File: config.mk
export PLATFORM = ihp-sg13g2
export DESIGN_NAME = led_bar_arbiter
export DESIGN_NICKNAME = d
export VERILOG_FILES = /design/src/rtl/led_bar_pkg.sv /design/src/rtl/led_rr_pick.sv /design/src/rtl/led_bar_arbiter.sv
export SDC_FILE = /design/constraint.sdc
export NUM_CORES = 1
export LEC_CHECK = 0
export ABC_AREA = 1
export BUFFER_PORTS_ARGS = -buffer_cell sg13g2_buf_2
export CAP_MARGIN = 20
export CORE_MARGIN = 24
export CORE_UTILIZATION = 51
export DETAILED_ROUTE_END_ITERATION = 7
export GPL_TIMING_DRIVEN = 0
export PLACE_DENSITY = 0.83
export SYNTH_ARGS = -nofsm -noshare
export SYNTH_HDL_FRONTEND = slang
export SYNTH_SLANG_ARGS = --single-unit
File: constraint.sdc
create_clock -name clk -period 1.5 [get_ports clk]
set_input_delay 0.3 -clock clk [delete_from_list [all_inputs] [get_ports clk]]
set_output_delay 0.3 -clock clk [all_outputs]
set_load 0.05 [all_outputs]
File: src/rtl/led_bar_pkg.sv
// Shared constants and state encoding for the LED bar arbiter.
package led_bar_pkg;
  localparam int unsigned N_REQ  = 4;
  localparam int unsigned LANE_W = 8;
  localparam int unsigned IDX_W  = 2;

  typedef enum logic [1:0] {
    IDLE = 2'd0,
    HOLD = 2'd1,
    OPEN = 2'd2
  } state_t;
endpackage

File: src/rtl/led_rr_pick.sv
// Combinational round-robin search: first set request after last_owner, wrapping.
module led_rr_pick
  import led_bar_pkg::*;
(
  input  logic [N_REQ-1:0] req,
  input  logic [IDX_W-1:0] last_owner,
  output logic             valid,
  output logic [IDX_W-1:0] winner
);

  always_comb begin
    int unsigned idx;
    valid  = 1'b0;
    winner = '0;
    idx    = 0;
    for (int unsigned k = 1; k <= N_REQ; k++) begin
      idx = (int'(last_owner) + k) % N_REQ;
      if (!valid && req[idx]) begin
        valid  = 1'b1;
        winner = IDX_W'(idx);
      end
    end
  end

endmodule

File: src/rtl/led_bar_arbiter.sv
// Round-robin arbiter granting one requester at a time the LED bar, with a
// minimum tenure before the grant may be handed to another requester.
module led_bar_arbiter #(
  parameter int unsigned N_REQ        = 4,
  parameter int unsigned HOLD_CYCLES  = 3_200_000,
  parameter logic [7:0]  IDLE_PATTERN = 8'h00
) (
  input  logic               clk,
  input  logic               reset,
  input  logic [N_REQ-1:0]   req,
  input  logic [N_REQ*8-1:0] pat,
  output logic [N_REQ-1:0]   gnt,
  output logic [1:0]         owner,
  output logic               busy,
  output logic [7:0]         led
);
  import led_bar_pkg::*;

  localparam int unsigned    CNT_W    = $clog2(HOLD_CYCLES + 1);
  localparam logic [CNT_W-1:0] CNT_LAST = CNT_W'(HOLD_CYCLES - 1);

  state_t             r_state, w_state_nxt;
  logic [CNT_W-1:0]   r_cnt, w_cnt_nxt;
  logic [N_REQ-1:0]   r_gnt, w_gnt_nxt;
  logic [IDX_W-1:0]   r_owner, w_owner_nxt;
  logic [IDX_W-1:0]   r_last_owner, w_last_nxt;
  logic [LANE_W-1:0]  r_led, w_led_nxt;

  logic               w_pick_valid;
  logic [IDX_W-1:0]   w_pick_winner;
  logic [N_REQ-1:0]   w_pick_req;
  logic               w_owner_req;
  logic               w_done;

  // Excluding the current owner lets one search serve both IDLE and handover.
  assign w_pick_req  = req & ~r_gnt;
  assign w_owner_req = req[r_owner];
  assign w_done      = (r_cnt == CNT_LAST);

  led_rr_pick u_pick (
    .req        (w_pick_req),
    .last_owner (r_last_owner),
    .valid      (w_pick_valid),
    .winner     (w_pick_winner)
  );

  always_comb begin
    w_state_nxt = r_state;
    w_cnt_nxt   = r_cnt;
    w_gnt_nxt   = r_gnt;
    w_owner_nxt = r_owner;
    w_last_nxt  = r_last_owner;
    w_led_nxt   = (r_gnt == '0) ? IDLE_PATTERN : pat[LANE_W*r_owner +: LANE_W];

    unique case (r_state)
      IDLE: begin
        if (w_pick_valid) begin
          w_state_nxt = HOLD;
          w_cnt_nxt   = '0;
          w_gnt_nxt   = N_REQ'(1) << w_pick_winner;
          w_owner_nxt = w_pick_winner;
          w_last_nxt  = w_pick_winner;
        end
      end
      HOLD, OPEN: begin
        if (!w_owner_req) begin
          w_state_nxt = IDLE;
          w_gnt_nxt   = '0;
        // The last HOLD cycle already counts as tenure satisfied, so a
        // waiting requester takes over after exactly HOLD_CYCLES cycles.
        end else if (r_state == OPEN || w_done) begin
          if (w_pick_valid) begin
            w_state_nxt = HOLD;
            w_cnt_nxt   = '0;
            w_gnt_nxt   = N_REQ'(1) << w_pick_winner;
            w_owner_nxt = w_pick_winner;
            w_last_nxt  = w_pick_winner;
          end else begin
            w_state_nxt = OPEN;
          end
        end else begin
          w_cnt_nxt = r_cnt + 1'b1;
        end
      end
      default: begin
        w_state_nxt = IDLE;
        w_gnt_nxt   = '0;
      end
    endcase
  end

  always_ff @(posedge clk) begin
    if (reset) begin
      r_state      <= IDLE;
      r_cnt        <= '0;
      r_gnt        <= '0;
      r_owner      <= '0;
      r_last_owner <= IDX_W'(N_REQ - 1);
      r_led        <= IDLE_PATTERN;
    end else begin
      r_state      <= w_state_nxt;
      r_cnt        <= w_cnt_nxt;
      r_gnt        <= w_gnt_nxt;
      r_owner      <= w_owner_nxt;
      r_last_owner <= w_last_nxt;
      r_led        <= w_led_nxt;
    end
  end

  assign gnt   = r_gnt;
  assign owner = r_owner;
  assign busy  = (r_state != IDLE);
  assign led   = r_led;

endmodule

File: ihp-sg13g2_excerpts/config.mk
# Some lines of ihp-sg13g2/config.mk
# The design's config.mk overrides what is set with ?=.
export DONT_USE_CELLS += \
sg13g2_lgcp_1 \
sg13g2_sighold \
sg13g2_slgcp_1 \
sg13g2_dfrbp_2
export CORE_MARGIN ?= 17.5
export PLACE_DENSITY ?= 0.65
export MIN_ROUTING_LAYER    ?= Metal2
export MAX_ROUTING_LAYER    ?= Metal5
File: ihp-sg13g2_excerpts/tech.lef
# Some lines of ihp-sg13g2/lef/sg13g2_tech.lef
LAYER Metal2
  TYPE ROUTING ;
  DIRECTION VERTICAL ;
  PITCH 0.48 ;
  WIDTH 0.20 ;
END Metal2
LAYER Metal3
  TYPE ROUTING ;
  DIRECTION HORIZONTAL ;
  PITCH 0.42 ;
  WIDTH 0.20 ;
END Metal3
LAYER Metal4
  TYPE ROUTING ;
  DIRECTION VERTICAL ;
  PITCH 0.48 ;
  WIDTH 0.20 ;
END Metal4
LAYER Metal5
  TYPE ROUTING ;
  DIRECTION HORIZONTAL ;
  PITCH 0.42 ;
  WIDTH 0.20 ;
END Metal5
# Some lines of ihp-sg13g2/lef/sg13g2_stdcell.lef
SITE CoreSite
  CLASS CORE ;
  SIZE 0.48 BY 3.78 ;
END CoreSite
File: ihp-sg13g2_excerpts/setRC.tcl
# Some lines of ihp-sg13g2/setRC.tcl
# kohm/um and pF/um, for estimates until the routed wires are extracted.
set_layer_rc -layer Metal2 -resistance 2.53519E-03 -capacitance 1.69121E-04
set_layer_rc -layer Metal3 -resistance 1.54329E-03 -capacitance 1.82832E-04
set_layer_rc -layer Metal4 -resistance 6.31424E-04 -capacitance 1.66454E-04
set_layer_rc -layer Metal5 -resistance 6.84051E-04 -capacitance 8.57431E-05
set_wire_rc -signal -resistance 2.07259E-03 -capacitance 1.73072E-04
set_wire_rc -clock -resistance 2.48603E-03 -capacitance 1.44812E-04
File: ihp-sg13g2_excerpts/cells.lib
/* An excerpt, not the whole library; the values are those that the flow read. Cells: for some kinds
   of gate, the type with the most total area after synthesis of run 1. It also covers part of the
   worst setup path after synthesis of run 1. Delay tables are given for some arcs of that path. Of
   an arc's conditions, only those that set its delay on the path are kept. Other cells, attributes
   and tables are omitted. */
/* ihp-sg13g2/lib/sg13g2_stdcell_typ_1p20V_25C.lib */
library (sg13g2_stdcell_typ_1p20V_25C) {
  delay_model : table_lookup;
  capacitive_load_unit (1,pf);
  leakage_power_unit : "1pW";
  time_unit : "1ns";
  voltage_unit : "1V";
  nom_temperature : 25;
  nom_voltage : 1.2;
  operating_conditions (sg13g2_stdcell_typ_1p20V_25C) {
    process : 1;
    temperature : 25;
    voltage : 1.2;
  }
  lu_table_template (TIMING_DELAY_7x7ds1) {
    variable_1 : input_net_transition;
    variable_2 : total_output_net_capacitance;
  }
  cell (sg13g2_a21oi_1) {
    area : 9.072;
    cell_leakage_power : 114.477;
    pin (Y) {
      direction : "output";
      function : "!((A1*A2)+B1)";
    }
    pin (A1) {
      direction : "input";
      capacitance : 0.00301392;
    }
    pin (A2) {
      direction : "input";
      capacitance : 0.00304949;
    }
    pin (B1) {
      direction : "input";
      capacitance : 0.00287829;
    }
  }
  cell (sg13g2_a22oi_1) {
    area : 10.8486;
    pin (Y) {
      direction : "output";
      function : "!((A1*A2)+(B1*B2))";
      timing () {
        related_pin : "B2";
        timing_sense : negative_unate;
        timing_type : combinational;
        when : "(A1 * !A2)";
        cell_rise (TIMING_DELAY_7x7ds1) {
          index_1 ("0.0186, 0.0966, 0.174, 0.3294, 0.6408, 1.263, 2.5074");
          index_2 ("0.001, 0.0234, 0.039, 0.0648, 0.108, 0.18, 0.3");
          values ( \
            "0.0488768, 0.181292, 0.271338, 0.41983, 0.66821, 1.08206, 1.77091", \
            "0.0767183, 0.216653, 0.307048, 0.455959, 0.704842, 1.11851, 1.80894", \
            "0.0944001, 0.250369, 0.341671, 0.49049, 0.739276, 1.15394, 1.84245", \
            "0.118289, 0.310258, 0.410019, 0.563008, 0.81227, 1.22599, 1.91567", \
            "0.150558, 0.4019, 0.523683, 0.69707, 0.958837, 1.37604, 2.06512", \
            "0.191179, 0.527392, 0.684325, 0.902302, 1.20882, 1.66016, 2.35871", \
            "0.240286, 0.68933, 0.902984, 1.18863, 1.58235, 2.12844, 2.91052" \
          );
        }
      }
    }
    pin (A1) {
      direction : "input";
      capacitance : 0.00310361;
    }
    pin (A2) {
      direction : "input";
      capacitance : 0.00309569;
    }
    pin (B1) {
      direction : "input";
      capacitance : 0.00303787;
    }
    pin (B2) {
      direction : "input";
      capacitance : 0.00301539;
    }
  }
  cell (sg13g2_dfrbpq_1) {
    area : 48.9888;
    cell_leakage_power : 510.516;
    pin (Q) {
      direction : "output";
      function : "IQ";
      timing () {
        related_pin : "CLK";
        timing_sense : non_unate;
        timing_type : rising_edge;
        cell_rise (TIMING_DELAY_7x7ds1) {
          index_1 ("0.0186, 0.0966, 0.174, 0.3294, 0.6408, 1.263, 2.5074");
          index_2 ("0.001, 0.0234, 0.039, 0.0648, 0.108, 0.18, 0.3");
          values ( \
            "0.156312, 0.221556, 0.264872, 0.336742, 0.456284, 0.655461, 0.98727", \
            "0.193883, 0.259702, 0.303134, 0.374646, 0.494267, 0.693571, 1.02603", \
            "0.219552, 0.28525, 0.328671, 0.400172, 0.519756, 0.718981, 1.05283", \
            "0.258003, 0.323679, 0.367198, 0.438686, 0.558207, 0.75734, 1.0894", \
            "0.313349, 0.378983, 0.422406, 0.494019, 0.613563, 0.812697, 1.14462", \
            "0.389671, 0.455303, 0.498808, 0.570266, 0.689911, 0.889149, 1.22102", \
            "0.492522, 0.55849, 0.601935, 0.673454, 0.793027, 0.992345, 1.32417" \
          );
        }
      }
    }
    pin (CLK) {
      direction : "input";
      capacitance : 0.00276968;
    }
    pin (D) {
      direction : "input";
      capacitance : 0.00141962;
    }
    pin (RESET_B) {
      direction : "input";
      capacitance : 0.00508666;
    }
    ff (IQ,IQN) {
      clear : "RESET_B'";
      clocked_on : "CLK";
      next_state : "D";
    }
  }
  cell (sg13g2_nand2_1) {
    area : 7.2576;
    cell_leakage_power : 81.2456;
    pin (Y) {
      direction : "output";
      function : "!(A*B)";
    }
    pin (A) {
      direction : "input";
      capacitance : 0.00288593;
    }
    pin (B) {
      direction : "input";
      capacitance : 0.00297812;
    }
  }
  cell (sg13g2_nor2_1) {
    area : 7.2576;
    pin (Y) {
      direction : "output";
      function : "!(A+B)";
      timing () {
        related_pin : "A";
        timing_sense : negative_unate;
        timing_type : combinational;
        cell_fall (TIMING_DELAY_7x7ds1) {
          index_1 ("0.0186, 0.0966, 0.174, 0.3294, 0.6408, 1.263, 2.5074");
          index_2 ("0.001, 0.0234, 0.039, 0.0648, 0.108, 0.18, 0.3");
          values ( \
            "0.025147, 0.0766595, 0.111257, 0.168277, 0.263659, 0.422567, 0.687349", \
            "0.0514367, 0.123247, 0.160424, 0.218452, 0.313842, 0.472716, 0.7375", \
            "0.0665129, 0.158645, 0.202051, 0.265063, 0.362905, 0.521918, 0.786488", \
            "0.0866908, 0.21205, 0.267323, 0.343777, 0.45335, 0.618683, 0.883989", \
            "0.113926, 0.290583, 0.365769, 0.466, 0.602317, 0.793894, 1.07699", \
            "0.148626, 0.400171, 0.507214, 0.64446, 0.829718, 1.07396, 1.41199", \
            "0.191444, 0.541828, 0.697173, 0.897456, 1.15292, 1.49153, 1.93182" \
          );
        }
      }
    }
    pin (A) {
      direction : "input";
      capacitance : 0.00304068;
    }
    pin (B) {
      direction : "input";
      capacitance : 0.00291906;
    }
  }
}
# --- Word-level counts from Yosys, hierarchy flattened ---
# Cells that the tools add are included.
op_classes:
  add_sub_neg: 5
  magnitude_cmp: 5
  n_eq_ne: 7
  shift: 2
  n_mux: 39
  bitwise: 2
  n_reduce_logical: 16
ops:
  columns: ["op", "n"]
  rows:
  - ["two-way mux 22 bit", 3]
  - ["one-hot mux 22 bit (2 select lines)", 1]
  - ["indexed part select 32 x 6 -> 8 bit", 1]
  - ["two-way mux 2 bit", 14]
  - ["adder 22 x 1 -> 22 bit (second input constant)", 1]
  - ["equality test 22 bit (second input constant)", 1]
  - ["< comparator 2 x 3 -> 1 bit (second input constant)", 5]
  - ["two-way mux 4 bit", 3]
  - ["one-hot mux 2 bit (2 select lines)", 3]
  - ["binary-select mux 1 bit (select 2 bit)", 5]
  - ["two-way mux 1 bit", 9]
  - ["one-hot mux 4 bit (2 select lines)", 1]
  - ["adder 2 x 1 -> 2 bit (second input constant)", 2]
  - ["adder 2 bit (second input constant)", 2]
  - ["bitwise AND 4 bit", 1]
  - ["logical NOT 4 bit", 1]
  - ["inequality test 2 bit (second input constant)", 2]
  - ["NOT 4 bit", 1]
  - ["AND reduction 2 bit", 2]
  - ["nonzero test 2 bit", 2]
  - ["OR reduction 2 bit", 2]
  - ["<< shifter 1 x 2 -> 4 bit (first input constant)", 1]
  - ["logical AND 1 bit", 3]
  - ["logical NOT 1 bit", 3]
  - ["other kinds (7)", 7]
word_totals:
  ff_bits: 40
  inputBits: 38
  output_inout_bits: 15

# --- Depth between registers and ports, before layout ---
# Gate-level depths: netlist of run 1.
logic_depth:
  depth_word: 19
  mapped_depth: 15

# --- Cells and area by module ---
# Synthesis of run 1 repeated with hierarchy kept, for this count alone.
unflattened:
  hier_cells: 377
  hier_area_um2: 4822.6
modules_own_cells:
  columns: ["module", "instances", "cells_each", "area_each_um2"]
  rows:
  - ["led_bar_arbiter", 1, 329, 4352.7]
  - ["led_rr_pick", 1, 48, 469.9]

# --- Worst setup path after synthesis of run 1 ---
# OpenSTA, ideal clock, no wires.
synth_path:
  path_kind: "flip-flop to flip-flop"
  startpoint: "register r_owner[0], in the netlist owner[0]"
  endpoint: "register r_cnt[13]"
  setup_time_ps: 120
  t_arrival_ps: 1511
  required_time_ps: 1380
  path_slack_ps: -131
  stages_incl_launch_ff: 13
  period_less_slack_ps: 1631
  cell_sequence: "dfrbpq_1 buf_2 a21oi_1 a22oi_1 nand3_1 nand2_2 inv_1 buf_1 nor2_1 inv_2 buf_2 a22oi_1 nor2_1"
synth_between:
  elab_chain_len: 4
synth_lines:
  columns: ["item", "line", "text"]
  rows:
  - ["start, declared", "led_bar_arbiter.sv:25", "logic [IDX_W-1:0] r_owner, w_owner_nxt;"]
  - ["start signal, assigned", "led_bar_arbiter.sv:104", "r_owner <= w_owner_nxt;"]
  - ["binary-select mux 1 bit (select 2 bit)", "led_bar_arbiter.sv:37", "assign w_owner_req = req[r_owner];"]
  - ["two-way mux 1 bit (implied by the code)", "led_bar_arbiter.sv:37", null]
  - ["inequality test 2 bit (no source line)", null, null]
  - ["AND reduction 2 bit (no source line)", null, null]
  - ["end signal, assigned", "led_bar_arbiter.sv:102", "r_cnt <= w_cnt_nxt;"]
  - ["end, declared", "led_bar_arbiter.sv:23", "logic [CNT_W-1:0] r_cnt, w_cnt_nxt;"]
# No other way between the ends. The select of a mux whose other input is x is not followed.
# A chain may end at the register's enable or synchronous reset.

# --- Worst setup path in the final report of run 1 ---
layout_path:
  startpoint: "register r_owner[0], in the netlist owner[0]"
  endpoint: "register r_cnt[9]"
# The elaborated chain is that of the path after synthesis.

# --- The excerpt's cells in the synthesized netlist of run 1 ---
synth_cell_usage:
  columns: ["lib_cell", "n", "total_area_um2"]
  rows:
  - ["dfrbpq_1", 40, 1959.6]
  - ["a21oi_1", 36, 326.6]
  - ["nand2_1", 41, 297.6]
  - ["nor2_1", 32, 232.2]
  - ["a22oi_1", 5, 54.2]
  - ["types not in the excerpt (23)", 184, 1593.0]
  - ["total", 338, 4463.2]

# --- Worst setup path after synthesis of run 1, arc by arc ---
# OpenSTA, ideal clock, no wires.
synth_launch:
  path_kind: "flip-flop to flip-flop"
  launch_clock_arrival_ns: 0.0000
synth_path_arcs:
  columns: ["lib_cell", "arc", "edges", "input_slew_ns", "load_cap_pF", "cell_delay_ns"]
  rows:
  - ["dfrbpq_1", "CLK -> Q", "rise -> rise", 0.0000, 0.0556, 0.3020]
  - ["buf_2", "A -> X", "rise -> rise", 0.2321, 0.0311, 0.1797]
  - ["a21oi_1", "A1 -> Y", "rise -> fall", 0.0787, 0.0030, 0.0711]
  - ["a22oi_1", "B2 -> Y", "fall -> rise", 0.0686, 0.0060, 0.0974]
  - ["nand3_1", "A -> Y", "rise -> fall", 0.0938, 0.0085, 0.1175]
  - ["nand2_2", "A -> Y", "fall -> rise", 0.1205, 0.0175, 0.0770]
  - ["inv_1", "A -> Y", "rise -> fall", 0.1026, 0.0053, 0.0559]
  - ["buf_1", "A -> X", "fall -> fall", 0.0383, 0.0296, 0.1303]
  - ["nor2_1", "A -> Y", "fall -> rise", 0.0983, 0.0154, 0.1550]
  - ["inv_2", "A -> Y", "rise -> fall", 0.1492, 0.0176, 0.0764]
  - ["buf_2", "A -> X", "fall -> fall", 0.0548, 0.0297, 0.1168]
  - ["a22oi_1", "A2 -> Y", "fall -> rise", 0.0579, 0.0030, 0.0884]
  - ["nor2_1", "A -> Y", "rise -> fall", 0.0690, 0.0014, 0.0434]
synth_capture:
  t_arrival_ns: 1.5108
  required_time_ns: 1.3802
  path_slack_ns: -0.1307

==> results of run 1 <==
-- cells by family (layout without fill, tap and decap cells) --
kind of cell / after synthesis / count (layout) / synth area share [%]
buffers and inverters: 59 / 184 / 8.17
XOR/XNOR: 1 / 1 / 0.325
other: 1 / 40 / 0.163
AO/OA/AOI/OAI: 73 / 73 / 15.7
AND/OR/NAND/NOR: 164 / 164 / 31.7
flip-flops: 40 / 40 / 43.9
-- final timing paths --
kind / startpoint / to / cells past startpoint
max reg2reg: owner[0] / r_cnt[9] / 12
min reg2reg: r_cnt[12] / r_cnt[12] / 2
min: pat[29] / led[5] / 3
max: owner[0] / r_cnt[9] / 12
-- per-stage QoR --
step	instances	util, %	hold slack [ns]
2_1_floorplan	377	-	0.279
3_5_place_dp	440	62.8	0.299
4_1_cts	487	69.9	0.277
6_report	502	73.8	0.290
5_1_grt	502	73.8	0.280
3_3_place_gp	429	61.9	0.297
-- layout make-up --
cell class | count | area, um2
clock buffers | 16 | 181
repair buffers | 110 | 1080
flip-flops and latches | 40 | 1990
fillers | 391 | 2210
multi-input cells | 238 | 2290
inverters | 48 | 294
tie cells | 40 | 290
plain buffers | 10 | 120
-- sequential cells by signal, summed over array words and instances (netlist names) --
name          flops
led               8
r_last_owner      2
r_state           2
owner             2
gnt               4
r_cnt            22
-- cell usage in the layout, fill, tap and decap left out, types with 2 or more instances in the layout --
| master | instances |
|---|---|
| a21oi_1 | 26 |
| tiehi | 40 |
| buf_8 | 5 |
| and3_1 | 2 |
| buf_2 | 61 |
| nand2b_1 | 20 |
| inv_4 | 4 |
| nor2b_1 | 7 |
| buf_4 | 12 |
| nand2_2 | 13 |
| o21ai_1 | 26 |
| buf_16 | 3 |
| nor3_1 | 7 |
| inv_1 | 38 |
| dfrbpq_1 | 25 |
| a21oi_2 | 10 |
| inv_2 | 6 |
| a22oi_1 | 5 |
| buf_1 | 55 |
| nor2_2 | 15 |
| a221oi_1 | 5 |
| nand4_1 | 4 |
| nand3_1 | 26 |
| nor3_2 | 6 |
| nor2_1 | 22 |
| nand2_1 | 37 |
| dfrbpq_2 | 15 |
-- timing repair --
item,4_1_cts,5_1_grt
resized for setup,40,44
gates cloned,0,0
pin swaps,9,23
setup buffers,36,18
endpoints found under the setup margin,30,32
-- metal layers --
metal	wire length (um)	global-route usage (%)
Metal2	6010	18.7
Metal3	4770	11.3
Metal4	840	0.0703
Metal5	0	0
-- power by group --
part           internal [uW]  switching (uW)
registers               1670            72.9
logic                    815            1190
clock network            272             262
total                   2760            1530
-- critical path, stage by stage (launching register included) --
cell,delay (ns)
dfrbpq_2,0.21
buf_8,0.08
buf_16,0.07
a21oi_2,0.04
a22oi_1,0.13
nand3_1,0.14
buf_1,0.10
nand2_2,0.06
buf_4,0.13
buf_4,0.11
buf_8,0.09
a21oi_1,0.09
nor3_1,0.17
==> results by group, run 1 <==
GRT
  • Global-route wire length before repair: 16.3 mm
  • Congestion Overflow GR: 0
  • Largest net degree at the start of global routing: 9
  • Vias in the first global route: 2618
  • GRT Total Usage: 7.28%
  • Antenna violations before repair: 0

STA
  • Post-layout min period: 1.59 ns
  • Rel. slew slack: 91.2%
  • Pins over their fanout limit: 0
  • Final Hold Violating Endpoints: 0
  • RSZ-0062 raised after global routing: yes
  • Count of final setup violators: 21
  • Slew @ Worst Pin: 0.222 ns
  • Clock skew: 0.00827 ns
  • Pins Over Slew Limit: 0
  • Crit share post-route: 106%
  • Setup slack after layout: -0.0870 ns
  • Final TNS setup: -0.828 ns
  • Fmax: 630 MHz

Setup path
  • CP arrival: 1.66 ns
  • Worst Setup Start Kind: register
  • Setup CP Type: reg2reg
  • WP data required: 1.58 ns
  • FF-to-FF setup slack: -0.09 ns
  • Max Fanout on Critical Path: 8
  • CP Capture Type: register

Synthesis
  • Seq cells post-synth: 40
  • Synth cell types: 28
  • Top_reg_cell synth: dfrbpq_1
  • Largest area contributor in the netlist: dfrbpq_1
  • Cell area after synthesis: 0.00446 mm2
  • Synth area leaders: dfrbpq_1 (44%), a21oi_1 (7.3%), nand2_1 (6.7%)
  • Count leader, synth: inv_1
  • Yosys top cell area share: 43.9%
  • Avg Cell Area, Syn: 13.2 um2
  • Sequential element share of the synthesized area: 43.9%
  • Cell count after synthesis: 338
  • YS warnings: 1
  • Synth top cells by count: inv_1 (45), nand2_1 (41), dfrbpq_1 (40)

Clocking
  • Clock Sinks: 40
  • Htree depth: 3
  • Clock Latency Late Sink: 0.23 ns
  • Clock buffer depth: 2
  • Hold Buf Count CTS: 0
  • Clock transition at the registers of the reported paths: 0.04 ns
  • TritonCTS clock tree: done
  • Cts bufs inserted: 9
  • Root buffer cell: buf_4

Place
  • I/O Buffers: 52
  • Placed cell area: 0.00531 mm2
  • DP Wirelength: 7.94 mm
  • GPL Wtd Cong: 0.585
  • Dpl ws: -0.545 ns

Drt
  • Post-DRT Antenna Nets: 0
  • Initial DRC Count: 285
  • Routed length per instance: 23.2 um
  • Vias: 2889
  • Total wire length: 11.6 mm
  • Vias per Instance: 5.75
  • Drc violations: 0
  • Pre-antenna DRT Iters: 4

Layout
  • Share of cells above drive strength 1: 30.7%
  • Ant diodes: 0
  • Final net count: 535
  • Area growth syn-to-layout: 39.8%
  • Design area: 0.00624 mm2

Die
  • Die width: 142 um
  • Initial core utilization: 52.8%
  • Die H: 142 um
  • Die Area: 0.0200 mm2
  • CORE AREA: 0.00845 mm2
  • Ports: 53
  • N_taps: 0
  • Row count: 24

Pwr
  • Leak: 0.179 uW
  • Power Dens Cells: 688 mW/mm2
  • Pwr Total: 4290 uW
  • Peak VDD IR: 0.00998 V

Job
  • Max-cap violations: 0

Hold path
  • Min-delay worst type: in2reg

Outcome
  • Failing checks: setup timing
  • Status: finished with violations
No activity file was read; power rests on OpenSTA's default activity.
==> run 2: changes to the inputs <==
--- a/config.mk
+++ b/config.mk
@@ -12,6 +12,7 @@
 export CORE_UTILIZATION = 51
 export DETAILED_ROUTE_END_ITERATION = 7
 export GPL_TIMING_DRIVEN = 0
+export MAX_ROUTING_LAYER = Metal4
 export PLACE_DENSITY = 0.83
 export SYNTH_ARGS = -nofsm -noshare
 export SYNTH_HDL_FRONTEND = slang
==> run 2 against run 1 <==
  * The flow still finishes with violations (setup timing)
  * Maximum frequency up 0.93%
  * Critical path depth unchanged
  * Worst hold slack lost 0.0038 ns
  * Cell area is the same
  * Final cell count is the same
  * Critical path type unchanged
  * Largest power group unchanged
==> results by group, run 2 (synthesis results as in run 1) <==
Setup path
  • CP Capture Point: r_cnt[9]
  • CP Capture Type: register
  • Family with the most delay on the worst path: buffers and inverters
  • Reg-to-Reg End: r_cnt[9]
  • CP startpoint: owner[0]
  • Setup CP Type: reg2reg
  • Reg2reg start: owner[0]
  • CP cell instances: buf_8 > buf_16 > a21oi_2 > a22oi_1 > nand3_1 > buf_1 > nand2_2 > buf_4 > buf_4 > buf_8 > a21oi_1 > nor3_1
  • WP data required: 1.58 ns
  • Crit path depth: 12
  • R2R depth: 12
  • FF-to-FF setup slack: -0.07 ns
  • CP arrival: 1.65 ns
  • Worst Setup Start Kind: register
  • Max Fanout on Critical Path: 8
  • CP peak stage delay: 0.21 ns
  • Worst path bufs/invs: 6
  • Slowest cell on the critical path: dfrbpq_2

Pwr
  • Seq pwr share: 40.8%
  • Peak VDD IR: 0.00993 V
  • Leak: 0.179 uW
  • Switching part of the total: 35.5%
  • Combinational Power Share: 46.8%
  • Power Dens Cells: 686 mW/mm2
  • Clk pwr share: 12.5%
  • Net switching power: 1520 uW
  • P_int: 2760 uW

STA
  • Final Hold Violating Endpoints: 0
  • Rel. slew slack: 91.1%
  • Pins over their fanout limit: 0
  • Pins Over Slew Limit: 0
  • Final TNS setup: -0.643 ns
  • Post-layout min period: 1.57 ns
  • Slew @ Worst Pin: 0.223 ns
  • Fmax: 636 MHz
  • Count of final setup violators: 19
  • Setup slack after layout: -0.0725 ns
  • Clock skew: 0.00605 ns
  • Crit share post-route: 105%
  • RSZ-0062 raised after global routing: yes

Clocking
  • TritonCTS clock tree: done
  • Root buffer cell: buf_4
  • Clock Latency Late Sink: 0.23 ns
  • Hold Buf Count CTS: 0
  • Clock Sinks: 40
  • Cts bufs inserted: 9
  • Htree depth: 3
  • Clock buffer depth: 2
  • Clock transition at the registers of the reported paths: 0.04 ns

Layout
  • Ant diodes: 0
  • Register with the most flip-flops: r_cnt
  • Non-Filler Instances: 502
  • Commonest non-fill, non-tap cells in the layout: buf_2 (61), buf_1 (55), tiehi (40)
  • Area growth syn-to-layout: 39.8%
  • Share of cells above drive strength 1: 30.7%
  • Final net count: 535
  • Design area: 0.00624 mm2
  • Max reg flops: 22
  • Multi-input gate area: 0.00229 mm2
  • FILL cells: 391
  • Seq. cell area: 0.00199 mm2
  • Most common cell after layout, fill and taps aside: buf_2

Die
  • CORE AREA: 0.00845 mm2
  • Ports: 53
  • N_taps: 0
  • Die H: 142 um
  • Initial core utilization: 52.8%
  • Die width: 142 um
  • Row count: 24
  • Die Area: 0.0200 mm2

Drt
  • Metal3 WL: 4.76 mm
  • Post-DRT Antenna Nets: 0
  • Drc violations: 0
  • Pre-antenna DRT Iters: 5
  • DRT Metal2 WL: 5.82 mm
  • Vias: 2907
  • Vias per Instance: 5.79
  • Routed length per instance: 23.0 um
  • Total wire length: 11.6 mm
  • Initial DRC Count: 233
  • WL Metal4: 986 um

GRT
  • Congestion Overflow GR: 0
  • Vias in the first global route: 2645
  • Global-route wire length before repair: 16.3 mm
  • Antenna violations before repair: 0
  • GRT Total Usage: 10.1%
  • Largest net degree at the start of global routing: 9

Place
  • DP Wirelength: 7.94 mm
  • Placed cell area: 0.00531 mm2
  • Dpl ws: -0.545 ns
  • I/O Buffers: 52
  • GPL Wtd Cong: 0.733
  • Placed cells: 440

Outcome
  • Failing checks: setup timing
  • Status: finished with violations

Hold path
  • Min-delay worst type: in2reg
  • HP Start: pat[26]

Job
  • Max-cap violations: 0
==> run 2: per-layer routing <==
layer / track usage [%] / share of wire (%) / vias up
Metal1: - / - / 1431
Metal5: - / 0 / -
Metal4: 0.0703 / 8.5 / 0
Metal2: 18.7 / 50 / 1305
Metal3: 11.2 / 41 / 171
==> run 2: timing repair <==
item / in CTS / in global routing
gates resized for setup: 40 / 44
setup buffers: 36 / 18
setup endpoints to repair: 30 / 32
pin swaps: 9 / 23
==> run 2: worst min-delay path by stage <==
stage               endpoint  slack (ns)  cells past startpoint
detailed placement  r_cnt[9]        0.30                      2
CTS                   led[2]        0.28                      3
floorplan           r_cnt[9]        0.28                      2
global placement    r_cnt[9]        0.30                      2
global route          led[6]        0.28                      3
finish                led[2]        0.29                      3
==> run 2: final cells by class <==
| type | count | share of cell area [%] |
|---|---|---|
| plain buffers | 10 | 1.92 |
| clock buffers | 16 | 2.91 |
| inverters | 48 | 4.71 |
| multi-input cells | 238 | 36.6 |
| flip-flops and latches | 40 | 31.8 |
| tie cells | 40 | 4.65 |
| repair buffers | 110 | 17.3 |
==> run 2: worst min-delay path: stages <==
cell and delay [ns]:
buf_2 0.06, o21ai_1 0.08, a21oi_1 0.05
==> run 2: power groups by stage <==
stage	logic (uW)	clock network, uW	registers [uW]
after floorplan	798	0	1930
after global placement	1330	0	1750
after detailed placement	1410	0	1760
after CTS	1680	539	1740
after global routing	2150	587	1760
final	2000	533	1750
==> run 2: stage by stage <==
step	power, uW	hold slack, ns	util (%)
after floorplan	2730	0.279	-
after global placement	3070	0.297	61.9
after detailed placement	3160	0.299	62.8
after CTS	3960	0.277	69.9
after global routing	4490	0.280	73.8
final	4280	0.286	73.8
==> run 3: changes to the inputs <==
--- a/config.mk
+++ b/config.mk
@@ -9,11 +9,12 @@
 export BUFFER_PORTS_ARGS = -buffer_cell sg13g2_buf_2
 export CAP_MARGIN = 20
 export CORE_MARGIN = 24
-export CORE_UTILIZATION = 51
+export CORE_UTILIZATION = 35
 export DETAILED_ROUTE_END_ITERATION = 7
 export GPL_TIMING_DRIVEN = 0
 export MAX_ROUTING_LAYER = Metal4
-export PLACE_DENSITY = 0.83
+export PLACE_DENSITY = 0.62
+export SETUP_SLACK_MARGIN = 0.3
 export SYNTH_ARGS = -nofsm -noshare
 export SYNTH_HDL_FRONTEND = slang
 export SYNTH_SLANG_ARGS = --single-unit
==> run 3 against run 2 <==
  * The run still ends with setup timing unresolved
  * Clock skew is essentially flat
  * Maximum frequency shrank 10%
  * Worst setup slack lost 0.18 ns
  * Critical path type unchanged
  * Critical endpoint is now r_state[1]
  * Highest routed layer unchanged
==> results by group, run 3 (synthesis results as in run 1) <==
Job
  • Max-cap violations: 0

Outcome
  • Status: finished with violations
  • Failing checks: setup timing

Drt
  • Initial DRC Count: 170
  • Highest metal used: Metal4
  • Routed length per instance: 21.9 um
  • Vias per Instance: 5.39
  • DRT Metal2 WL: 5.59 mm
  • Metal3 WL: 5.10 mm
  • Pre-antenna DRT Iters: 4
  • Post-DRT Antenna Nets: 0
  • Drc violations: 0
  • WL Metal4: 754 um
  • Total wire length: 11.4 mm
  • Vias: 2813

Layout
  • Seq. cell area: 0.00199 mm2
  • Area growth syn-to-layout: 49.7%
  • Most common cell after layout, fill and taps aside: buf_1
  • Non-Filler Instances: 522
  • Commonest non-fill, non-tap cells in the layout: buf_1 (69), buf_2 (59), tiehi (40)
  • Final net count: 555
  • Multi-input gate area: 0.00234 mm2
  • Ant diodes: 0
  • FILL cells: 720
  • Register with the most flip-flops: r_cnt
  • Final core utilization: 54.0%
  • Max reg flops: 22
  • Share of cells above drive strength 1: 34.3%

STA
  • Pins Over Slew Limit: 0
  • Post-layout min period: 1.75 ns
  • Rel. slew slack: 90.6%
  • RSZ-0062 raised after global routing: yes
  • Fmax: 572 MHz
  • Clock skew: 0.00649 ns
  • Count of final setup violators: 27
  • Crit share post-route: 117%
  • Pins over their fanout limit: 0
  • Setup slack after layout: -0.249 ns
  • Final Hold Violating Endpoints: 0
  • Slew @ Worst Pin: 0.236 ns

Place
  • DP Wirelength: 8.19 mm
  • Dpl ws: -0.695 ns
  • GPL Wtd Cong: 0.734
  • I/O Buffers: 52
  • Placed cells: 440

GRT
  • Global-route wire length before repair: 17.7 mm
  • Largest net degree at the start of global routing: 9
  • GRT Total Usage: 8.28%
  • Vias in the first global route: 2837
  • Congestion Overflow GR: 0
  • Antenna violations before repair: 0

Clocking
  • Clock Latency Late Sink: 0.23 ns
  • Htree depth: 3
  • Root buffer cell: buf_4
  • TritonCTS clock tree: done
  • Hold Buf Count CTS: 0
  • Clock buffer depth: 2
  • Cts bufs inserted: 9
  • Clock Sinks: 40
  • Clock transition at the registers of the reported paths: 0.05 ns

Die
  • Die H: 161 um
  • Die width: 161 um
  • Die Area: 0.0259 mm2
  • N_taps: 0
  • Row count: 29
  • CORE AREA: 0.0124 mm2
  • Initial core utilization: 36.1%
  • Ports: 53

Pwr
  • Leak: 0.395 uW
  • Power Dens Cells: 737 mW/mm2
  • Peak VDD IR: 0.00980 V

Setup path
  • CP Capture Type: register
  • Setup CP Type: reg2reg
  • WP data required: 1.60 ns
  • CP arrival: 1.85 ns
  • Worst Setup Start Kind: register
  • Max Fanout on Critical Path: 3

Hold path
  • Min-delay worst type: in2reg
[run 3: cell types whose count changed in the layout (fill, tap and decap cells not counted), moves of 2 or more]
cell	change
buf_16	+4
nand2_2	+5
a21oi_2	+5
a21oi_1	-5
buf_8	+6
buf_4	-2
nand2_1	-5
nor2_1	-2
buf_2	-2
inv_2	+7
nor2_2	+2
buf_1	+14
inv_1	-7
[run 3: where the power goes]
| group | switching, uW | total (uW) | internal (uW) |
|---|---|---|---|
| sequential | 79.3 | 1760 | 1680 |
| clock | 264 | 537 | 273 |
| combinational | 1340 | 2630 | 1290 |
| total | 1690 | 4930 | 3240 |
[run 3: area by class of cell]
cell class,instances,share of cell area (%)
Multi-Input combinational cell,238,35.0
Sequential cell,40,29.7
Timing Repair Buffer,129,21.0
Inverter,48,4.59
Tie cell,40,4.34
Clock buffer,16,2.72
Buffer,11,2.61
[run 3: worst paths after layout]
path,slack [ns],startpoint,cells after the start,end
worst max-delay path,-0.25,owner[0],18,r_state[1]
worst max register to register,-0.25,owner[0],18,r_state[1]
worst min register to register,0.32,r_cnt[8],2,r_cnt[8]
worst min-delay path,0.31,pat[27],3,led[3]
[run 3: through the flow]
step                hold slack [ns]  cell area, um2  TNS (ns)  total power, uW
finish                        0.305            6680     -2.30             4930
global route                  0.286            6680     -5.58             5190
CTS                           0.285            6500     -1.23             4720
detailed placement            0.305            5530    -10.56             3400
global placement              0.296            5450     -2.23             3330
floorplan                     0.279            4980         0             2940
[run 3: metal layers]
metal / GRT usage [%] / up-vias
Metal4: 0.278 / 0
Metal2: 14.8 / 1241
Metal5: - / -
Metal1: - / 1470
Metal3: 9.40 / 102
[run 3: critical path, cell delays in order (launching register included)]
cell and delay, ns:
dfrbpq_2 0.21, buf_8 0.08, buf_16 0.06, a21oi_2 0.04
a22oi_1 0.16, nand3_1 0.13, buf_1 0.10, buf_1 0.07
buf_1 0.07, buf_2 0.07, buf_2 0.07, buf_1 0.07
buf_1 0.07, buf_1 0.07, buf_1 0.07, buf_1 0.06
buf_1 0.06, buf_2 0.07, nor4_2 0.08
[run 3: timing repair]
item / in CTS / in global routing
endpoints found under the setup margin: 32 / 32
setup buffers: 55 / 11
gates cloned: 0 / 0
resized for setup: 53 / 14
pin swaps: 23 / 15
